`src/rtl/mux_result_deserializer.sv`:
```
// Packs one result bit per accepted mux beat (in_and | in_or) into a WIDTH-bit word, LSB first.
// Optional MUX_ONEHOT_CHECK_EN builds a sticky flag for beats with both mux outputs high.
module mux_result_deserializer #(
   parameter int unsigned WIDTH = 8
) (
   input  logic                         clk_i,
   input  logic                         rst_ni,
   input  logic                         in_valid_i,
   output logic                         in_ready_o,
   input  logic                         in_and_i,
   input  logic                         in_or_i,
   output logic                         out_valid_o,
   input  logic                         out_ready_i,
   output logic [WIDTH-1:0]             out_data_o,
   output logic [$clog2(WIDTH+1)-1:0]   bit_count_o,
   output logic                         err_o
);

   localparam int unsigned CntW = $clog2(WIDTH + 1);
   localparam logic [CntW-1:0] LastCnt = CntW'(WIDTH - 1);

   typedef enum logic [0:0] {StCollect, StFull} state_e;

   state_e             state_q, state_d;
   logic [CntW-1:0]    count_q, count_d;
   logic [WIDTH-1:0]   sr_q, sr_d;
   logic [WIDTH-1:0]   data_q, data_d;
   logic [WIDTH-1:0]   sr_shift;
   logic               accept;

   assign in_ready_o  = (state_q == StCollect);
   assign out_valid_o = (state_q == StFull);
   assign out_data_o  = data_q;
   assign bit_count_o = count_q;
   assign accept      = in_valid_i & in_ready_o;
   assign sr_shift    = {in_and_i | in_or_i, sr_q[WIDTH-1:1]};

   always_comb begin
      state_d = state_q;
      count_d = count_q;
      sr_d    = sr_q;
      data_d  = data_q;
      unique case (state_q)
         StCollect: begin
            if (in_valid_i) begin
               sr_d = sr_shift;
               if (count_q == LastCnt) begin
                  data_d  = sr_shift;
                  count_d = '0;
                  state_d = StFull;
               end else begin
                  count_d = count_q + CntW'(1);
               end
            end
         end
         StFull: begin
            // No beat is taken while the word is handed over.
            if (out_ready_i) state_d = StCollect;
         end
         default: state_d = StCollect;
      endcase
   end

   always_ff @(posedge clk_i or negedge rst_ni) begin
      if (!rst_ni) begin
         state_q <= StCollect;
         count_q <= '0;
         sr_q    <= '0;
         data_q  <= '0;
      end else begin
         state_q <= state_d;
         count_q <= count_d;
         sr_q    <= sr_d;
         data_q  <= data_d;
      end
   end

`ifdef MUX_ONEHOT_CHECK_EN
   logic err_q, err_d;

   assign err_d = err_q | (accept & in_and_i & in_or_i);
   assign err_o = err_q;

   always_ff @(posedge clk_i or negedge rst_ni) begin
      if (!rst_ni) err_q <= 1'b0;
      else         err_q <= err_d;
   end
`else
   logic unused_accept;

   assign unused_accept = accept;
   assign err_o         = 1'b0;
`endif

endmodule

```
`config.mk`:
```
export PLATFORM = asap7
export DESIGN_NAME = mux_result_deserializer
export DESIGN_NICKNAME = d
export VERILOG_FILES = /design/src/rtl/mux_result_deserializer.sv
export SDC_FILE = /design/constraint.sdc
export NUM_CORES = 1
export LEC_CHECK = 0
export BUFFER_PORTS_ARGS = -buffer_cell BUFx2_ASAP7_75t_R
export CAP_MARGIN = 20
export CORE_MARGIN = 1.5
export CORE_UTILIZATION = 44
export CORNER = WC
export DETAILED_ROUTE_END_ITERATION = 16
export PLACE_DENSITY = 0.7
export SYNTH_ARGS = -nofsm -noshare
export SYNTH_HDL_FRONTEND = slang
export SYNTH_SLANG_ARGS = --single-unit
```
`constraint.sdc`:
```
# times in ps, capacitances in fF
create_clock -name clk_i -period 310 [get_ports clk_i]
set_input_delay 46.5 -clock clk_i [delete_from_list [all_inputs] [get_ports clk_i]]
set_output_delay 46.5 -clock clk_i [all_outputs]
set_load 1 [all_outputs]
```
; ---- Word-level counts from Yosys, hierarchy flattened
; Index checks and enable logic that the tools add are counted.
[op_classes]
mux = 5
n_reduce_logical = 2
addsub = 1
bitwise = 2
eq_ne = 1
[ops]
columns = cell, count
row1 = adder 4 x 1 -> 4 bit (second input constant), 1
row2 = == test 4 x 3 -> 1 bit (second input constant), 1
row3 = two-way mux 4 bit, 1
row4 = two-way mux 1 bit, 3
row5 = AND reduction 3 bit, 1
row6 = one-hot mux 1 bit (2 select lines), 1
row7 = AND reduction 2 bit, 1
row8 = inverter 1 bit, 1
row9 = OR 1 bit, 1
[word_totals]
out_inout_bits = 15
ff_bits = 21
input_bits = 6

; ---- Depth between registers and ports, before layout
; Gate-level depths: netlist of run 1.
[logic_depth]
word_depth = 4
ltp_mapped = 6
mapped_depth_nobuf = 4

; ---- Worst setup path after synthesis of run 1
; OpenSTA, ideal clock, no wires.
[synth_timing]
path_type = flip-flop to flip-flop
start = register state_q (netlist: out_valid_o)
end = register data_q[5] (netlist: out_data_o[5])
setup_ps = 34.0
synth_period_minus_slack_ps = 350.9
path_stages_with_launch = 7
path_buffers = 2
path_slack_ps = -40.9
t_required_ps = 276.0
arrival_time_ps = 316.9
path_cell_list = DFFASRHQNx1 BUFx6f AND2x4 AND5x2 BUFx6f NAND2x1 OA21x2
[synth_via]
elab_chain_cells = 2
[synth_rtl]
columns = element, line_no
row1 = start: declaration, 24  ; state_e state_q, state_d;
row2 = start signal: assignment, 66  ; state_q <= StCollect;
row3 = start signal: assignment, 71  ; state_q <= state_d;
row4 = inverter 1 bit (no line), --
row5 = AND reduction 3 bit (no line), --
row6 = end signal: assignment, 74  ; data_q <= data_d;
row7 = end: declaration, 27  ; logic [WIDTH-1:0] data_q, data_d;
; No other way between the ends.
; A chain may end at the register's enable or synchronous reset.

; ---- Worst setup path after layout of run 1
[layout_timing]
start = register count_q[2] (netlist: bit_count_o[2])
end = register data_q[1] (netlist: out_data_o[1])
[layout_via]
elab_chain_cells = 2
[layout_rtl]
columns = element, line_no
row1 = start: declaration, 25  ; logic [CntW-1:0] count_q, count_d;
row2 = start signal: assignment, 72  ; count_q <= count_d;
row3 = == test 4 x 3 -> 1 bit, 47  ; if (count_q == LastCnt) begin
row4 = AND reduction 3 bit (no line), --
; No other way between the ends.

==> results of run 1 <==
-- layer usage --
metal,vias up,wire length (um)
M7,-,0
M6,0,0
M5,0,9
M4,12,29
M3,58,125
M2,518,92
M1,358,-
-- state kept, by name, indices dropped and copies added (netlist names) --
| name | count |
|---|---|
| sr_q | 7 |
| out_valid_o | 1 |
| bit_count_o | 4 |
| out_data_o | 8 |
-- through the flow --
stage / setup TNS (ps) / util [%] / hold WS (ps) / total power (uW)
after floorplan: -187.9 / - / 18.25 / 179.3
after global placement: -65.35 / 61.11 / 61.96 / 214.7
after detailed placement: -99.67 / 61.11 / 62.61 / 216.2
after CTS: -6.338 / 62.95 / 1.697 / 243.7
after global routing: -81.72 / 67.42 / 1.378 / 281.8
final: -12.92 / 67.42 / 3.475 / 272.7
-- area by class of cell --
class / instances / share of cell area (%)
inverter: 14 / 3.591
tie: 21 / 4.918
multi-input combinational: 42 / 25.21
timing repair buffer: 41 / 18.58
clock buffer: 3 / 1.171
sequential: 20 / 40.59
tap: 38 / 5.933
-- timing repair --
action / 4_1_cts / 5_1_grt
endpoints found under the setup margin: 11 / 15
hold buffers: 2 / 0
setup buffers: 1 / 7
hold endpoints to repair: 21 / 0
resized for setup: 4 / 18
pin swaps: 1 / 6
gates cloned: 0 / 1
-- synthesized netlist by cell type --
cell / count
OAI21x1: 1
NAND2x1: 8
INVx1: 12
XNOR2x2: 2
BUFx6f: 2
OR3x1: 3
INVx2: 2
AOI21x1: 5
DFFASRHQNx1: 20
TIELOx1: 1
AND2x2: 1
AO21x1: 1
OR5x1: 1
TIEHIx1: 1
OA21x2: 11
AND3x1: 5
AND2x4: 1
BUFx2: 1
NAND2x2: 1
AND5x2: 1
-- logic make-up (layout without fill, tap and decap cells) --
family / Yosys count / after routing / synth area share, %
compound gates: 18 / 18 / 14.59
buf+inv: 17 / 58 / 7.684
flops: 20 / 20 / 57.91
simple gates: 21 / 22 / 16.70
other cells: 2 / 21 / 0.6682
xor+xnor: 2 / 2 / 2.450
-- critical path, delay by kind of cell (launching register included) --
kind	cells	cell delay [ps]
buf+inv	2	62
compound gates	1	42
flops	1	110
simple gates	1	72
-- power breakdown --
part           total [uW]  switching [uW]  internal [uW]
Sequential            111            16.1           94.4
Clock                24.9            17.0           7.86
Combinational         137            57.0           80.2
-- final timing paths --
path                       depth (start not counted)            end  slack [ps]
max                                                4  out_data_o[1]          -4
min                                                3    out_valid_o           3
max reg2reg                                        4  out_data_o[1]          -4
min reg2reg                                        1        sr_q[1]          87
max in group asynchronous                          2        sr_q[2]         262
min in group asynchronous                          2  out_data_o[4]          10
==> metrics.md, run 1 <==
| Metric | Value |
|---|---|
| Outcome | finished with violations |
| Violated checks | negative setup slack |
| Post-Place Setup Slack | -13.23 ps |
| Most common cell after layout, fill and taps aside | BUFx2 |
| Final period utilization | 101.2% |
| CTS tree | built |
| IO Pins | 21 |
| WS Path Type | register to register |
| Setup ws final | -3.799 ps |
| Maximum clock rate | 3.187 GHz |
| Launching element type of the critical path | register |
| H-tree levels | 1 |
| Vias in the first global route | 810 |
| Clock Path Buffers | 2 |
| First-pass GRT wire length | roughly 370 um |
| Leading area contributor after synthesis | DFFASRHQNx1 |
| Initial DRT Pass Iterations | 2 |
| CP Data Required Time | between 300 and 400 ps |
| Slew @ Worst Pin | roughly 130 ps |
| Leakage | 0.1783 uW |
| Die area | 71.47 um^2 |
| Area occupied by multi-input gates | about 4.7 um^2 |
| Drt initial violations | 13 |
| Clk sinks | 20 |
| Register area share after synthesis | about 58% |
| Vias per cell | between 5 and 6 |
| FF/Latch Area | 7.582 um^2 |
| Setup Viol. Count Final | 4 |
| Cell Area, Placed | around 17 um^2 |
| Largest net degree at the start of global routing | 21 |
| RSZ-0062 raised after global routing | true |
| Final instance area | around 19 um^2 |
| Core Region | between 20 and 30 um^2 |
| Synthesized area | roughly 13 um^2 |
| Commonest non-fill, non-tap cells in the layout | BUFx2 (29), DFFASRHQNx1 (20), TIEHIx1 (20) |
| Initial core utilization | roughly 47% |
| Reg-to-Reg Start | bit_count_o[2] |
| Critical Path AT | roughly 350 ps |
| Mean Syn Cell Area | ~0.16 um^2 |
| Hold Fails Final Rpt | 0 |
| Synth warnings | 1 |
| Chip width | approximately 8.5 um |
| CTS Root Cell | BUFx2 |
| M4 Track Usage GR | 2.247% |
| Crit path max fanout | 8 |
| Layout cell share with drive strength beyond 1 | between 40% and 50% |
| ANT nets after route | 0 |
| Worst path max stage delay | roughly 110 ps |
| Worst-path clk slew | just over 50 ps |
| Fillers | 150 |
| CP max-delay cell | DFFASRHQNx1 |
| Worst Skew | 6.666 ps |
| P&R area growth vs syn | 42.65% |
| Final Slew Violations | 0 |
| Netlist cell types | 20 |
| GRT M2 Usage | 8.298% |
| Synth top area share | ~58% |
| Dpl cells | about 170 |
| # diodes | 0 |
| Cells after synthesis | 80 |
| Die Y-Extent | 8.454 um |
| Critical path cell sequence | INVx2, BUFx2, AND5x2, OA21x2 |
| # DRC | 0 |
| Final nets | between 100 and 150 |
| Worst setup EP type | register |
| Wire per inst | between 1 and 1.5 um |
| Drt total wl | 257 um |
| Top Usage Layer GRT | M2 |
| GR Util M3 | just under 8% |
| Max cap viols | 0 |
| Core Rows | 19 |
| DPL Wire Length | about 170 um |
| Max-slew headroom | about three fifths |
| Synth top area cells | DFFASRHQNx1 (58%), OA21x2 (8.6%), NAND2x1 (5.3%), AOI21x1 (4.5%), INVx1 (4.0%) |
| Final Wtd Congestion | ~0.54 |
| PwrDens | roughly 15000 nW/um^2 |
| Yosys reg bits | 20 |
| Period minus WS final | between 300 and 400 ps |
| Hold WC Path Type | input port to register |
| Critical hold path startpoint | out_ready_i |
| Overflow after GRT | 0 |
| GRT Overall Usage | roughly 4.1% |
| Peak supply drop | just over 6 mV |
| Critical Path Start | bit_count_o[2] |
| Clock Latency Late Sink | roughly 68 ps |
| Non-filler cells, final | roughly 180 |
| CTS Buf Count | 3 |
| # port buffers | 19 |
| Vias | 946 |
Power figures use the tool's default switching activity.
==> run 2: changes to the inputs <==
Settings changed: CELL_PAD_IN_SITES_DETAIL_PLACEMENT set to 0, CELL_PAD_IN_SITES_GLOBAL_PLACEMENT set to 1, CORE_UTILIZATION 44 to 39, GPL_ROUTABILITY_DRIVEN set to 0, PLACE_DENSITY 0.7 to not set, PLACE_DENSITY_LB_ADDON set to 0.1.
==> metrics.md, run 2 (synthesis gave the netlist of run 1 again) <==
| Metric | Value |
|---|---|
| Outcome | finished with violations |
| Violated checks | negative setup slack |
| Commonest non-fill, non-tap cells in the layout | BUFx2 (32), DFFASRHQNx1 (20), TIEHIx1 (20) |
| CP endpoint | out_data_o[2] |
| Top sig layer | M5 |
| Reg-to-Reg Start | out_valid_o |
| Initial core utilization | 39.97% |
| # DRC | 0 |
| Die area | about 77 um^2 |
| Max cap viols | 0 |
| Hold Fails Final Rpt | 0 |
| CTS Buf Count | 3 |
| Clock Latency Late Sink | between 70 and 80 ps |
| Vias | a little over 900 |
| Critical Path Start | out_valid_o |
| CTS tree | built |
| CP Data Required Time | between 300 and 400 ps |
| Core Region | ~33 um^2 |
| Worst Skew | just over 9 ps |
| Hold_ws | 3.156 ps |
| Drt initial violations | 35 |
| Hold WC Path Type | input port to async pin |
| WS Path Type | register to register |
| CP max-delay cell | DFFASRHQNx1 |
| PwrDens | between 10000 and 15000 nW/um^2 |
| Clk sinks | 20 |
| Final nets | 150 |
| Fillers | 189 |
| Worst-path clk slew | ~61 ps |
| Initial DRT Pass Iterations | 4 |
| Overflow after GRT | 0 |
| Final period utilization | 102.1% |
| FF-to-FF path depth | 5 |
| Peak supply drop | just over 9 mV |
| DPL Wire Length | 174.2 um |
| Critical Path AT | 361 ps |
| Worst setup EP type | register |
| Maximum clock rate | roughly 3.2 GHz |
| Setup Viol. Count Final | 7 |
| Wire per inst | between 1 and 1.5 um |
| M3 WL post-DR | 113 um |
| Non-filler cells, final | 185 |
| Final TNS setup | -29.27 ps |
| RR Endpoint | out_data_o[2] |
| Period minus WS final | approximately 320 ps |
| CTS Root Cell | BUFx2 |
| GRT Overall Usage | 4.225% |
| H-tree levels | 1 |
| Launching element type of the critical path | register |
| Die Y-Extent | between 8 and 9 um |
| ANT nets after route | 0 |
| Most common cell after layout, fill and taps aside | BUFx2 |
| Layout cell share with drive strength beyond 1 | between 40% and 50% |
| M2 wire length | between 100 and 150 um |
| Final Slew Violations | 0 |
| IO Pins | 21 |
| Core Rows | 21 |
| Max-slew headroom | between 50% and 60% |
| Drt total wl | around 260 um |
| Vias per cell | ~5 |
| Leakage | 0.1836 uW |
| Dpl cells | 170 |
| Setup ws final | -6.478 ps |
| RSZ-0062 raised after global routing | true |
| Critical path cell sequence | BUFx3, AND2x4, AND5x2, NAND2x1, OA21x2 |
| Largest net degree at the start of global routing | 21 |
| Routed wl M4 | between 20 and 30 um |
| Post-Place Setup Slack | 2.016 ps |
| P&R area growth vs syn | 45.10% |
| Chip width | approximately 9 um |
| First-pass GRT wire length | between 400 and 500 um |
| Slew @ Worst Pin | about 130 ps |
| Vias in the first global route | ~900 |
| # diodes | 0 |
| # port buffers | 19 |
| Max reg flops | 8 |
| Worst path max stage delay | 106 ps |
| Crit path max fanout | 7 |
| Clock Path Buffers | 2 |
| R2r setup slk | -6 ps |
run 2: metal layers:
layer	global-route usage (%)	vias to the layer above
M1	-	361
M2	10.07	512
M3	7.201	46
M4	2.021	12
M5	1.641	0
M6	0	0
M7	0	-
run 2: worst min-delay path by stage:
stage,slack (ps),startpoint,endpoint,depth (start not counted)
2_1_floorplan,18,rst_ni,bit_count_o[0],0
3_3_place_gp,64,out_ready_i,out_valid_o,2
4_1_cts,6,rst_ni,out_data_o[6],2
5_1_grt,4,rst_ni,sr_q[6],2
3_5_place_dp,64,out_ready_i,out_valid_o,2
6_report,3,rst_ni,sr_q[6],2
run 2: stage by stage:
step	total power [uW]	utilization, %	instance area, um^2
after floorplan	179.3	-	13.92
after global placement	216.6	52.29	17.13
after detailed placement	217.2	52.29	17.13
after CTS	262.4	56.25	18.43
after global routing	284.3	57.99	19.00
final	272.7	57.99	19.00
run 2: power breakdown:
group / switching, uW / internal [uW]
registers: 15.4 / 94.3
logic: 55.4 / 78.5
clock network: 19.9 / 8.97
run 2: final cells by class:
class	instances	area, um^2	area share (%)
well taps	42	1.225	6.447
inverters	14	0.6707	3.530
clock inverters	1	0.07290	0.3837
clock buffers	3	0.2187	1.151
repair buffers	42	3.601	18.96
multi-input cells	42	4.709	24.79
tie cells	21	0.9185	4.835
flip-flops and latches	20	7.582	39.91
run 2: what timing repair did:
action	CTS	global route
setup buffers	4	3
gates cloned	1	0
hold buffers	3	0
resized for setup	9	10
hold endpoints to repair	21	0
setup endpoints to repair	9	16
pin swaps	1	0
run 2: critical path: cells and delay by family (launching register included):
family	cells	cell delay, ps
AOI/OAI and AO/OA	1	35
buffers and inverters	1	40
DFF	1	106
and+or+nand+nor	3	106
